==> src/rtl/ahb_lite_sram_slave_if.sv <==
// AHB-Lite bus signals between one master and one SRAM responder.
// Handshake: an address phase is taken on a rising edge where HSEL, HTRANS[1]
// and HREADY are all high; the data phase that follows ends on the first
// rising edge where HREADYOUT is high. HRESP qualifies that data phase.
interface ahb_lite_bus_if #(
  parameter int ADDR_W = 32
);
  logic              HSEL;
  logic [ADDR_W-1:0] HADDR;
  logic [1:0]        HTRANS;
  logic              HWRITE;
  logic [2:0]        HSIZE;
  logic [31:0]       HWDATA;
  logic              HREADY;
  logic              HREADYOUT;
  logic              HRESP;
  logic [31:0]       HRDATA;

  modport master (
    output HSEL, HADDR, HTRANS, HWRITE, HSIZE, HWDATA, HREADY,
    input  HREADYOUT, HRESP, HRDATA
  );

  modport slave (
    input  HSEL, HADDR, HTRANS, HWRITE, HSIZE, HWDATA, HREADY,
    output HREADYOUT, HRESP, HRDATA
  );
endinterface

==> src/rtl/ahb_lite_sram_slave.sv <==
// AHB-Lite word-addressed SRAM responder with a fixed number of wait states
// before every OKAY completion and a two-cycle ERROR response for bad
// addresses, sizes or alignment. Writes commit on the edge that closes an
// OKAY data phase; reads are combinational from the registered word index.
module ahb_lite_sram_slave #(
  parameter int DEPTH       = 16,
  parameter int WAIT_STATES = 0,
  parameter int ADDR_W      = 32
) (
  input  logic           HCLK,
  input  logic           HRESET,
  ahb_lite_bus_if.slave  bus,
  output logic [1:0]     dbg_state
);

  localparam int IDX_W = (DEPTH > 1) ? $clog2(DEPTH) : 1;
  localparam int CNT_W = (WAIT_STATES > 0) ? $clog2(WAIT_STATES + 1) : 1;
  // One bit wider than HADDR so DEPTH*4 always fits in the range compare.
  localparam logic [ADDR_W:0] LIMIT = (ADDR_W + 1)'(DEPTH * 4);

  typedef enum logic [1:0] {
    S_IDLE = 2'd0,
    S_WAIT = 2'd1,
    S_ERR1 = 2'd2,
    S_ERR2 = 2'd3
  } state_t;

  state_t             state_q, state_d;
  logic [CNT_W-1:0]   cnt_q, cnt_d;
  logic               pend_q, pend_d;   // an OKAY transfer owns the data phase
  logic               write_q;
  logic [IDX_W-1:0]   idx_q;
  logic [3:0]         mask_q;

  logic [31:0]        mem [DEPTH];

  logic               hready_int;
  logic               accept;
  logic               size_bad, range_bad, align_bad, req_err;
  logic [3:0]         mask_d;
  logic               commit;
  logic               unused_bits;

  // HTRANS[0] only distinguishes SEQ from NONSEQ, which are treated alike.
  assign unused_bits = bus.HTRANS[0];

  // Request decode: accept qualification, error classification, lane mask.
  always_comb begin
    hready_int = (state_q == S_IDLE) || (state_q == S_ERR2);
    accept     = bus.HSEL & bus.HTRANS[1] & bus.HREADY & hready_int;
    size_bad   = (bus.HSIZE > 3'b010);
    range_bad  = ({1'b0, bus.HADDR} >= LIMIT);
    align_bad  = ((bus.HSIZE == 3'b001) && bus.HADDR[0]) ||
                 ((bus.HSIZE == 3'b010) && (bus.HADDR[1:0] != 2'b00));
    req_err    = size_bad | range_bad | align_bad;
    mask_d     = 4'b0000;
    case (bus.HSIZE)
      3'b000:  mask_d = 4'b0001 << bus.HADDR[1:0];
      3'b001:  mask_d = bus.HADDR[1] ? 4'b1100 : 4'b0011;
      3'b010:  mask_d = 4'b1111;
      default: mask_d = 4'b0000;
    endcase
  end

  // Next-state logic: data-phase sequencing for OKAY waits and ERROR pairs.
  always_comb begin
    state_d = state_q;
    cnt_d   = cnt_q;
    pend_d  = pend_q;
    case (state_q)
      S_IDLE, S_ERR2: begin
        // Final data cycle (or no transfer): a new accept starts the next phase.
        state_d = S_IDLE;
        cnt_d   = '0;
        pend_d  = 1'b0;
        if (accept) begin
          if (req_err) begin
            state_d = S_ERR1;
          end else begin
            pend_d = 1'b1;
            if (WAIT_STATES > 0) begin
              state_d = S_WAIT;
              cnt_d   = CNT_W'(WAIT_STATES);
            end
          end
        end
      end
      S_WAIT: begin
        cnt_d = cnt_q - CNT_W'(1);
        if (cnt_q == CNT_W'(1)) begin
          state_d = S_IDLE;
        end
      end
      S_ERR1: begin
        state_d = S_ERR2;
      end
      default: begin
        state_d = S_IDLE;
        cnt_d   = '0;
        pend_d  = 1'b0;
      end
    endcase
  end

  // State and address-phase capture registers.
  always_ff @(posedge HCLK) begin
    if (HRESET) begin
      state_q <= S_IDLE;
      cnt_q   <= '0;
      pend_q  <= 1'b0;
      write_q <= 1'b0;
      idx_q   <= '0;
      mask_q  <= 4'b0000;
    end else begin
      state_q <= state_d;
      cnt_q   <= cnt_d;
      pend_q  <= pend_d;
      if (accept) begin
        write_q <= bus.HWRITE;
        idx_q   <= bus.HADDR[IDX_W+1:2];
        mask_q  <= mask_d;
      end
    end
  end

  // A write lands only on the edge closing its OKAY data phase.
  assign commit = (state_q == S_IDLE) && pend_q && write_q;

  // Byte-lane write into the array; contents survive reset.
  always_ff @(posedge HCLK) begin
    if (!HRESET && commit) begin
      for (int b = 0; b < 4; b++) begin
        if (mask_q[b]) begin
          mem[idx_q][8*b +: 8] <= bus.HWDATA[8*b +: 8];
        end
      end
    end
  end

  assign bus.HREADYOUT = hready_int;
  assign bus.HRESP     = (state_q == S_ERR1) || (state_q == S_ERR2);
  assign bus.HRDATA    = ((state_q == S_IDLE) && pend_q && !write_q) ? mem[idx_q] : 32'h0;
  assign dbg_state     = state_q;

endmodule
==> src/flat_wrapper.sv <==
// flat-port wrapper written by rule: the top's interface ports become plain ports
module ahb_lite_sram_slave_flat 
#(
  parameter int DEPTH       = 16,
  parameter int WAIT_STATES = 0,
  parameter int ADDR_W      = 32
)
  (HCLK, HRESET, dbg_state, bus_HSEL, bus_HADDR, bus_HTRANS, bus_HWRITE, bus_HSIZE, bus_HWDATA, bus_HREADY, bus_HREADYOUT, bus_HRESP, bus_HRDATA);
  ahb_lite_bus_if #(.ADDR_W(ADDR_W)) bus_i ();
  input  logic HCLK;
  input  logic HRESET;
  output logic [1:0] dbg_state;
  input wire logic [$bits(bus_i.HSEL)-1:0] bus_HSEL;
  input wire logic [$bits(bus_i.HADDR)-1:0] bus_HADDR;
  input wire logic [$bits(bus_i.HTRANS)-1:0] bus_HTRANS;
  input wire logic [$bits(bus_i.HWRITE)-1:0] bus_HWRITE;
  input wire logic [$bits(bus_i.HSIZE)-1:0] bus_HSIZE;
  input wire logic [$bits(bus_i.HWDATA)-1:0] bus_HWDATA;
  input wire logic [$bits(bus_i.HREADY)-1:0] bus_HREADY;
  output wire logic [$bits(bus_i.HREADYOUT)-1:0] bus_HREADYOUT;
  output wire logic [$bits(bus_i.HRESP)-1:0] bus_HRESP;
  output wire logic [$bits(bus_i.HRDATA)-1:0] bus_HRDATA;
  assign bus_i.HSEL = bus_HSEL;
  assign bus_i.HADDR = bus_HADDR;
  assign bus_i.HTRANS = bus_HTRANS;
  assign bus_i.HWRITE = bus_HWRITE;
  assign bus_i.HSIZE = bus_HSIZE;
  assign bus_i.HWDATA = bus_HWDATA;
  assign bus_i.HREADY = bus_HREADY;
  assign bus_HREADYOUT = bus_i.HREADYOUT;
  assign bus_HRESP = bus_i.HRESP;
  assign bus_HRDATA = bus_i.HRDATA;
  ahb_lite_sram_slave #(.DEPTH(DEPTH), .WAIT_STATES(WAIT_STATES), .ADDR_W(ADDR_W)) u_core (.HCLK(HCLK), .HRESET(HRESET), .bus(bus_i), .dbg_state(dbg_state));
endmodule
==> config.mk <==
export PLATFORM = ihp-sg13g2
export DESIGN_NAME = ahb_lite_sram_slave_flat
export DESIGN_NICKNAME = d
export VERILOG_FILES = /design/src/rtl/ahb_lite_sram_slave_if.sv /design/src/rtl/ahb_lite_sram_slave.sv /design/src/flat_wrapper.sv
export SDC_FILE = /design/constraint.sdc
export NUM_CORES = 1
export LEC_CHECK = 0
export BUFFER_PORTS_ARGS = -buffer_cell sg13g2_buf_2
export CORE_AREA = 20 20 451 454
export DETAILED_ROUTE_END_ITERATION = 7
export DIE_AREA = 0 0 471 474
export PLACE_DENSITY = 0.48
export SLEW_MARGIN = 15
export SYNTH_ARGS = -nofsm -noshare
export SYNTH_HDL_FRONTEND = slang
export SYNTH_SLANG_ARGS = --single-unit
==> constraint.sdc <==
create_clock -name HCLK -period 1.3 [get_ports HCLK]
set_input_delay 0.26 -clock HCLK [delete_from_list [all_inputs] [get_ports HCLK]]
set_output_delay 0.26 -clock HCLK [all_outputs]
set_load 0.005 [all_outputs]
# After elaboration in Yosys (flattened, before gate mapping)
# Memory sizes are Yosys's and may differ from the RTL's. A register that Yosys moved wholly into a read port is not among the register bits.
# Index checks and enable logic that the tools add are counted.
# W data, S select, Z words.
[word_totals]
reg_bits = 13
ramBits = 512
input_bits = 74
output_inout_bits = 36
word_cells = 62
n_memories = 1
[memory_table]
columns = ["name", "words", "width", "rd", "rd_ports_with_merged_regs", "write_ports", "line", "source"]
rows = [
  ["u_core.mem", 16, 32, 1, 1, 1, "ahb_lite_sram_slave.sv:35", "logic [31:0] mem [DEPTH];"],
]
[classes]
addsub = 1
magnitude_cmp = 2
eq_ne = 6
shift = 1
n_mux = 24
n_bitwise = 5
reduce_logical = 16
[ops]
columns = ["operator", "count"]
rows = [
  ["$ge A32 B7 Y1 const B", 1],
  ["$mux W32", 1],
  ["$mux W1", 14],
  ["$mux W4", 3],
  ["$pmux W4 S3", 1],
  ["$logic_and A1 B1 Y1", 6],
  ["$mux W2", 3],
  ["$pmux W2 S3", 1],
  ["$eq A2 B2 Y1 const B", 2],
  ["$reduce_bool A2 Y1", 2],
  ["$shl A1 B2 Y4 const A", 1],
  ["$and A1 B1 Y1", 3],
  ["$eq A3 B1 Y1 const B", 1],
  ["$eq A3 B2 Y1 const B", 1],
  ["$gt A3 B2 Y1 const B", 1],
  ["$logic_not A3 Y1", 1],
  ["$logic_or A1 B1 Y1", 3],
  ["$eq A2 B1 Y1 const B", 1],
  ["$logic_not A1 Y1", 2],
  ["$logic_not A2 Y1", 1],
  ["$ne A2 B1 Y1 const B", 1],
  ["$or A1 B1 Y1", 2],
  ["$pmux W1 S2", 1],
  ["$reduce_or A2 Y1", 1],
  ["$sub A1 B1 Y1 const B", 1],
]

# Depth between registers and ports, before layout
# Gate-level depths: netlist of the first run.
[logic_depth]
word_depth = 7
mapped_depth = 8
depth_no_buf = 4

# Worst setup path after synthesis of the first run
# No wires, ideal clock.
[synth_timing]
path_type = "reg-to-output"
start = "register with a tool-made name"
end = "output bus_HRDATA[31]"
arrival_ns = 0.962
required_time_ns = 1.040
setup_slack_ns = 0.078
stages_incl_launch_ff = 8
path_buffers = 3
path_cell_list = "dfrbpq_1 > buf_2 > buf_4 > buf_4 > mux4_1 > mux2_1 > nand2b_1 > o21ai_1"
[synth_rtl]
columns = ["element", "line", "source"]
rows = [
  ["end: declaration", "flat_wrapper.sv:22", "output wire logic [$bits(bus_i.HRDATA)-1:0] bus_HRDATA;"],
]

==> results of run 1 <==
[critical path, stage by stage (launching register included)]
cell and delay, ns:
dfrbpq_2 0.23, buf_16 0.11, buf_1 0.09, buf_8 0.10
mux4_1 0.22, mux2_1 0.12, nand2b_1 0.06, o21ai_1 0.06
buf_2 0.10, buf_2 0.08
[synthesized netlist by cell type (2+ instances only)]
cell,number
a21oi_1,39
a221oi_1,2
a22oi_1,5
and2_1,3
buf_1,87
buf_16,4
buf_2,25
buf_4,48
buf_8,46
dfrbpq_1,529
inv_1,4
mux2_1,544
mux4_1,128
nand2_1,43
nand2b_1,16
nand3_1,7
nand4_1,6
nor2_1,28
nor2_2,44
nor2b_1,39
nor3_1,2
nor4_1,6
nor4_2,2
o21ai_1,37
or2_1,2
[routing by layer]
| metal | routed length (um) | track usage (%) | share of wire (%) |
|---|---|---|---|
| Metal2 | 52600 | 13.5 | 55 |
| Metal3 | 42700 | 9.21 | 45 |
| Metal4 | 627 | 0.0617 | 0.65 |
| Metal5 | 0 | 0 | 0 |
[through the flow]
stage	std cells	hold WS, ns	setup WS, ns	util (%)
after floorplan	2232	0.278	0.0782	-
after global placement	2425	0.307	-0.185	28.4
after detailed placement	2425	0.309	-0.182	28.4
after CTS	2534	0.0211	-0.587	31.1
after global routing	2556	0.0288	-0.608	31.5
final	2556	0.0960	-0.451	31.5
[registers in the layout, indices dropped and copies added (netlist names), named ones only]
register	cells
u_core.mem	512
u_core.idx_q	4
u_core.mask_q	4
u_core.dbg_state	2
u_core.cnt_q	1
u_core.pend_q	1
u_core.write_q	1
[how the worst max path moves through the flow]
stage	end	startpoint	slack, ns	cells after the start
after global placement	bus_HRDATA[15]	u_core.dbg_state[1]$_SDFFE_PP0P_	-0.18	8
after global routing	bus_HRDATA[14]	u_core.dbg_state[1]$_SDFFE_PP0P_	-0.61	9
after floorplan	bus_HRDATA[31]	flip-flop	0.08	7
after CTS	bus_HRDATA[15]	u_core.dbg_state[1]$_SDFFE_PP0P_	-0.59	9
after detailed placement	bus_HRDATA[15]	u_core.dbg_state[1]$_SDFFE_PP0P_	-0.18	8
final	bus_HRDATA[31]	flip-flop	-0.45	9
[final cells by class]
type	instances	area, sq um
clock buffer	98	4450
clock inverter	1	5.44
fill	11600	127000
inverter	4	21.8
multi-input combinational	960	17600
sequential	529	25900
tie	529	3840
timing repair buffer	435	6560
[power by group through the flow]
stage / sequential (W) / combinational [W] / clock (W)
2_1_floorplan: 0.0223 / 0.000810 / 0
5_1_grt: 0.0221 / 0.00137 / 0.0170
4_1_cts: 0.0221 / 0.00120 / 0.0164
3_5_place_dp: 0.0223 / 0.00117 / 0
3_3_place_gp: 0.0223 / 0.00116 / 0
6_report: 0.0221 / 0.00126 / 0.0162
[kinds of logic (layout without fill, tap and decap cells)]
kind of cell | count (synthesis) | after routing | share of synthesized area [%]
and+or+nand+nor | 203 | 203 | 4.03
DFF | 529 | 529 | 56.1
AOI/OAI and AO/OA | 84 | 84 | 1.70
xor gates and xnor gates | 1 | 1 | 0.0314
other | 1 | 529 | 0.0157
buffers and inverters | 214 | 538 | 6.16
muxes | 672 | 672 | 31.9
[what timing repair did]
| action | 4_1_cts | 5_1_grt |
|---|---|---|
| setup buffers | 12 | 25 |
| hold buffers | 0 | 0 |
| pin swaps | 22 | 19 |
| setup endpoints to repair | 533 | 551 |
| resized for setup | 49 | 68 |
==> out/qor.yml, run 1 <==
finish:
  final_layout_size_suffix_gt1_share_pct: 19.8
  n_antenna_cell: 0
  layout_common_cells: "544 x mux2_1, 529 x tiehi, 525 x dfrbpq_1"
  fin_area_sq_um: 58400
  syn_to_final_growth_pct: 26.5
  layout_commonest_cell: "mux2_1"
  final_nets: 2617
yosys:
  seq_area_frac_synth_pct: 56.1
  synth.largest_area_cell: "dfrbpq_1"
  synth.distinct_cells: 33
  syn_avg_cell_area_sq_um: 27.1
  yosys_warnings: 1
  yosys_most_used_dff: "dfrbpq_1"
  syn-instance-count: 1704
  synth_area_leaders: "dfrbpq_1 56%, mux2_1 21%, mux4_1 11%, buf_8 2.3%, buf_4 1.5%"
  ys_seq_elements: 529
  synth_area_sq_um: 46200
  synth_top_area_share_pct: 56.1
worst_setup_path:
  cp.arrival_ns: 1.49
  startpoint_type: "flip-flop"
  critPathKind: "flip-flop to output port"
  r2r_slack_ns: -0.03
  crit_fanout: 8
  rr_worst_depth: 8
  reg2reg_from: "u_core.dbg_state[0]$_SDFFE_PP0P_"
  endpoint_kind: "output port"
  crit_required_ns: 1.04
  r2r_end: "u_core.mem[10][13]$_DFFE_PP_"
power_and_ir_drop:
  intPower_w: 0.0336
  p_per_area_nw_per_um2: 676
  ir_worst_vdd_v: 0.0129
  power_frac_comb_pct: 3.2
  p_total_w: 0.0395
  power_frac_clock_pct: 40.9
  p_seq_share_pct: 55.9
  sw_frac_of_total_pct: 14.8
  netSwitchingPower_w: 0.00586
  leakage_nw: 8390
die:
  placementRows: 114
  fp.dieH_um: 474
  taps: 0
  chipWidth_um: 471
  core_area_sq_um: 186000
  top_level_ports: 110
  dieArea_sq_um: 223000
  initial_core_util_pct: 24.9
sta:
  rsz0062_at_grt: "yes"
  period_share_pct: 135
  fin_ws_ns: -0.451
  report.final.slew_viol_count: 0
  skew_ns: 0.00757
  max_slew.worst_pin.slew_ns: 0.258
  fmax_mhz: 571
  tns_ns: -12.33
  period_minus_slack_ns: 1.75
  drv_fanout: 1
  setup_viol: 83
  max-slew-margin-rel_pct: 89.7
  hold_violations: 0
clock_network:
  cts_buffer_depth: 3
  clk_latency_ns: 0.34
  cts_tree: "done"
  htree_levels: 4
  cts_root_buf: "buf_16"
  numCtsBuffers: 84
  cts_sinks: 529
  cts.clk_slew.worst_paths_ns: 0.02
detailed_routing:
  ant_nets: 0
  vias: 14800
  wl_per_cell_um: 37.6
  wirelength_um: 96000
  drt-initial-drc-count: 495
  firstDrtPassIters: 4
  viasPerCell: 5.78
  remaining_drc_errors: 0
place:
  port_buffers: 108
  dpl_cell_area_sq_um: 52800
  place_hpwl_um: 68600
  place_congestion: 0.466
min_path:
  whs_path_depth: 3
  min_from: "bus_HWRITE"
  hold_end: "u_core.write_q$_SDFFE_PP0P_"
  hp-class: "input port to flip-flop"
run:
  cap_violations: 0
grt:
  grt_pass1_wl_um: 140000
  grt_pass1_vias: 16700
  gr-total-overflow: 0
  track_usage_pct: 5.60
  grt_max_degree: 17
  grt_antenna_before_repair: 0
status:
  status: "finished with violations"
  violations: "max-fanout violations, negative setup slack"
Note: power is estimated with default switching activity, not from simulation.
==> inputs of run 2 (changes only) <==
--- a/config.mk
+++ b/config.mk
@@ -6,11 +6,11 @@
 export NUM_CORES = 1
 export LEC_CHECK = 0
 export BUFFER_PORTS_ARGS = -buffer_cell sg13g2_buf_2
-export CORE_AREA = 20 20 451 454
+export CORE_AREA = 18 18 429 473
 export DETAILED_ROUTE_END_ITERATION = 7
-export DIE_AREA = 0 0 471 474
+export DIE_AREA = 0 0 447 491
 export PLACE_DENSITY = 0.48
-export SLEW_MARGIN = 15
+export SLEW_MARGIN = 0
 export SYNTH_ARGS = -nofsm -noshare
 export SYNTH_HDL_FRONTEND = slang
 export SYNTH_SLANG_ARGS = --single-unit
==> run 2 against run 1 <==
  * The run still ends with max-fanout violations, negative setup slack unresolved
  * Register-to-register slack lost 0.02 ns
  * Utilization fell by 0.42 points
  * Clock skew about the same
  * Largest cell class unchanged
==> out/qor.yml, run 2 (synthesized netlist as in run 1, its figures left out) <==
power_and_ir_drop:
  p_per_area_nw_per_um2: 683
  p_total_w: 0.0395
  ir_worst_vdd_v: 0.0307
  leakage_nw: 8450
finish:
  fin_area_sq_um: 57900
  top_register: "u_core.mem"
  n_antenna_cell: 0
  final_nets: 2596
  layout_commonest_cell: "mux2_1"
  reg.largest.list: "u_core.mem (512), u_core.idx_q (4), u_core.mask_q (4)"
  layout_common_cells: "544 x mux2_1, 529 x tiehi, 526 x dfrbpq_1"
  final_layout_size_suffix_gt1_share_pct: 18.7
  syn_to_final_growth_pct: 25.3
  largest_reg_flops: 512
worst_setup_path:
  endpoint_kind: "output port"
  crit_fanout: 8
  cp.arrival_ns: 1.50
  crit_required_ns: 1.04
  critPathKind: "flip-flop to output port"
  startpoint_type: "flip-flop"
  rr_worst_depth: 9
detailed_routing:
  wirelength_um: 94400
  wl_per_cell_um: 37.2
  viasPerCell: 5.78
  remaining_drc_errors: 0
  firstDrtPassIters: 4
  drt-initial-drc-count: 588
  vias: 14700
  ant_nets: 0
place:
  place_congestion: 0.450
  port_buffers: 108
  place_hpwl_um: 67800
  dp_slack_ns: -0.299
  dpl_cell_area_sq_um: 52500
die:
  top_level_ports: 110
  dieArea_sq_um: 219000
  fp.dieH_um: 491
  placementRows: 120
  core_area_sq_um: 186000
  taps: 0
  initial_core_util_pct: 24.8
  chipWidth_um: 447
sta:
  max_slew.worst_pin.slew_ns: 0.254
  max-slew-margin-rel_pct: 89.9
  drv_fanout: 1
  report.final.slew_viol_count: 0
  period_minus_slack_ns: 1.76
  timing.hold.ws_ns: 0.137
  fmax_mhz: 570
  hold_violations: 0
  setup_viol: 168
  period_share_pct: 135
  fin_ws_ns: -0.456
  rsz0062_at_grt: "yes"
  skew_ns: 0.00757
clock_network:
  numCtsBuffers: 84
  cts_buffer_depth: 3
  htree_levels: 4
  cts_root_buf: "buf_16"
  cts.clk_slew.worst_paths_ns: 0.03
  cts_tree: "done"
  postCtsHoldBufs: 0
  clk_latency_ns: 0.33
  cts_sinks: 529
status:
  violations: "max-fanout violations, negative setup slack"
  status: "finished with violations"
run:
  cap_violations: 0
grt:
  grt_max_degree: 17
  grt_antenna_before_repair: 0
  grt_pass1_wl_um: 138000
  gr-total-overflow: 0
  grt_pass1_vias: 16400
  track_usage_pct: 5.54
min_path:
  hp-class: "input port to flip-flop"
  whs_path_depth: 3
-- run 2: per-stage QoR --
step	instances	util, %	TNS, ns
2_1_floorplan	2232	-	0
6_report	2535	31.1	-13.66
3_3_place_gp	2417	28.2	-39.06
4_1_cts	2524	30.9	-26.79
5_1_grt	2535	31.1	-64.82
3_5_place_dp	2419	28.2	-35.36
-- run 2: report_power, final --
group          switching, W  internal, W  total (W)
logic              0.000626     0.000620    0.00125
registers         0.0000188       0.0221     0.0221
clock network       0.00524       0.0109     0.0162
-- run 2: worst max-delay path, cell delays in order, from the launching register on --
cell and delay [ns]:
dfrbpq_2 0.22, buf_16 0.11, buf_8 0.11, buf_16 0.09, mux4_1 0.19, nor2b_1 0.10
a21oi_1 0.04, o21ai_1 0.17, buf_2 0.13
-- run 2: path summary, 6_finish.rpt --
| path | from | slack, ns | endpoint |
|---|---|---|---|
| setup / recovery | flip-flop | -0.46 | bus_HRDATA[28] |
| hold / removal | bus_HWRITE | 0.14 | u_core.write_q$_SDFFE_PP0P_ |
| setup reg to reg | u_core.dbg_state[0]$_SDFFE_PP0P_ | -0.05 | u_core.mem[7][20]$_DFFE_PP_ |
| hold reg to reg | u_core.mem[0][25]$_DFFE_PP_ | 0.31 | u_core.mem[0][25]$_DFFE_PP_ |
-- run 2: routing by layer --
| layer | part of all wire [%] | GRT usage (%) | routed length, um | vias to the layer above |
|---|---|---|---|---|
| Metal1 | - | - | - | 7833 |
| Metal2 | 58 | 14.2 | 54300 | 6704 |
| Metal4 | 0.84 | 0.0415 | 792 | 2 |
| Metal3 | 42 | 8.52 | 39300 | 125 |
| Metal5 | 0.0095 | 0 | 9 | - |
-- run 2: timing repair --
| item | 4_1_cts | 5_1_grt |
|---|---|---|
| resized for setup | 37 | 55 |
| endpoints found under the setup margin | 529 | 540 |
| setup buffers | 9 | 11 |
| pin swaps | 18 | 25 |
-- run 2: area by class of cell --
type,count,area (sq um)
Clock buffer,98,4450
Clock inverter,1,5.44
Fill cell,11700,128000
Inverter,4,23.6
Multi-Input combinational cell,960,17600
Sequential cell,529,25900
Tie cell,529,3840
Timing Repair Buffer,414,6040
==> inputs of run 3 (changes only) <==
--- a/config.mk
+++ b/config.mk
@@ -9,7 +9,9 @@
 export CORE_AREA = 18 18 429 473
 export DETAILED_ROUTE_END_ITERATION = 7
 export DIE_AREA = 0 0 447 491
+export GPL_ROUTABILITY_DRIVEN = 0
 export PLACE_DENSITY = 0.48
+export RECOVER_POWER = 100
 export SLEW_MARGIN = 0
 export SYNTH_ARGS = -nofsm -noshare
 export SYNTH_HDL_FRONTEND = slang
==> run 3 against run 2 <==
  * Largest cell class unchanged
  * Worst setup slack lost 0.0022 ns
  * The run still ends with max-fanout violations, negative setup slack unresolved
  * Sequential cell count is the same
  * Largest power group unchanged
  * Clock-buffer cell count is the same
  * Critical endpoint unchanged
==> out/qor.yml, run 3 (synthesized netlist as in run 1, its figures left out) <==
finish:
  final_layout_size_suffix_gt1_share_pct: 18.6
  layout_common_cells: "544 x mux2_1, 529 x tiehi, 527 x dfrbpq_1"
  final_nets: 2596
  top_register: "u_core.mem"
  syn_to_final_growth_pct: 25.2
  n_antenna_cell: 0
  finalNonFillerCells: 2535
  reg.largest.list: "u_core.mem (512), u_core.idx_q (4), u_core.mask_q (4)"
  largest_reg_flops: 512
  layout_commonest_cell: "mux2_1"
  fin_area_sq_um: 57800
die:
  placementRows: 120
  core_area_sq_um: 186000
  fp.dieH_um: 491
  initial_core_util_pct: 24.8
  taps: 0
  dieArea_sq_um: 219000
  chipWidth_um: 447
  top_level_ports: 110
place:
  port_buffers: 108
  dp_slack_ns: -0.299
  dpl_cell_area_sq_um: 52500
  placed_cells: 2419
  place_hpwl_um: 67800
sta:
  max-slew-margin-rel_pct: 89.9
  report.final.slew_viol_count: 0
  fin_ws_ns: -0.458
  period_minus_slack_ns: 1.76
  timing.hold.ws_ns: 0.131
  hold_violations: 0
  max_slew.worst_pin.slew_ns: 0.252
  period_share_pct: 135
  tns_ns: -23.36
  rsz0062_at_grt: "yes"
  skew_ns: 0.00878
  fmax_mhz: 569
  setup_viol: 441
  drv_fanout: 1
clock_network:
  cts_sinks: 529
  cts_root_buf: "buf_16"
  clk_latency_ns: 0.34
  cts.clk_slew.worst_paths_ns: 0.02
  numCtsBuffers: 84
  cts_buffer_depth: 3
  htree_levels: 4
  cts_tree: "done"
grt:
  track_usage_pct: 5.54
  grt_pass1_wl_um: 138000
  grt_max_degree: 17
  grt_antenna_before_repair: 0
  gr-total-overflow: 0
  grt_pass1_vias: 16400
worst_setup_path:
  endpoint_kind: "output port"
  startpoint_type: "flip-flop"
  crit_fanout: 8
  critPathKind: "flip-flop to output port"
  crit_required_ns: 1.04
  cp.arrival_ns: 1.50
  r2r_slack_ns: -0.07
detailed_routing:
  vias: 14600
  wirelength_um: 94300
  ant_nets: 0
  drt-initial-drc-count: 599
  firstDrtPassIters: 4
  wl_per_cell_um: 37.2
  viasPerCell: 5.78
  remaining_drc_errors: 0
status:
  violations: "max-fanout violations, negative setup slack"
  status: "finished with violations"
min_path:
  hp-class: "input port to flip-flop"
power_and_ir_drop:
  ir_worst_vdd_v: 0.0308
  leakage_nw: 8450
  p_per_area_nw_per_um2: 683
run:
  cap_violations: 0
## run 3: changes by cell type in the layout (fill, tap and decap cells not counted)
cell,change
buf_1,+3
buf_2,-1
buf_8,-2
dfrbpq_1,+1
dfrbpq_2,-1
## run 3: per-stage QoR
step	util (%)	total power, W
floorplan	-	0.0231
global placement	28.2	0.0234
detailed placement	28.2	0.0234
CTS	30.9	0.0397
global route	31.1	0.0404
finish	31.1	0.0395
## run 3: layout make-up
cell class | instances | area [sq um]
Fill cell | 11700 | 128000
Multi-Input combinational cell | 960 | 17600
Clock inverter | 1 | 5.44
Clock buffer | 98 | 4450
Sequential cell | 529 | 25900
Tie cell | 529 | 3840
Inverter | 4 | 23.6
Timing Repair Buffer | 414 | 6010
## run 3: metal layers
layer | wire length [um] | share of wire (%) | up-vias | global-route usage [%]
Metal1 | - | - | 7827 | -
Metal2 | 54000 | 57 | 6693 | 14.2
Metal3 | 39300 | 42 | 118 | 8.52
Metal4 | 1040 | 1.1 | 4 | 0.0415
Metal5 | 16 | 0.017 | - | 0
## run 3: final timing paths
check                                                      start                           to  depth (start not counted)
worst min register to register       u_core.mem[0][25]$_DFFE_PP_  u_core.mem[0][25]$_DFFE_PP_                          1
worst min-delay path                                  bus_HWRITE  u_core.write_q$_SDFFE_PP0P_                          3
worst max-delay path                                   flip-flop               bus_HRDATA[28]                          8
worst max register to register  u_core.dbg_state[0]$_SDFFE_PP0P_  u_core.mem[7][20]$_DFFE_PP_                          9
## run 3: repair_timing
| action | 4_1_cts | 5_1_grt |
|---|---|---|
| hold buffers | 0 | 0 |
| endpoints found under the setup margin | 529 | 540 |
| resized for setup | 37 | 55 |
| pin swaps | 18 | 25 |
| endpoints found under the hold margin | 0 | 0 |
| setup buffers | 9 | 11 |
## run 3: worst max-delay path, stage by stage (launching register included)
cell and delay [ns]:
dfrbpq_2 0.22, buf_16 0.11, buf_8 0.11, buf_16 0.09
mux4_1 0.19, nor2b_1 0.10, a21oi_1 0.04, o21ai_1 0.17
buf_2 0.13
## run 3: report_power, final
group	internal, W	total, W	switching, W
Clock	0.0109	0.0162	0.00523
Sequential	0.0221	0.0221	0.0000173
Combinational	0.000611	0.00124	0.000625
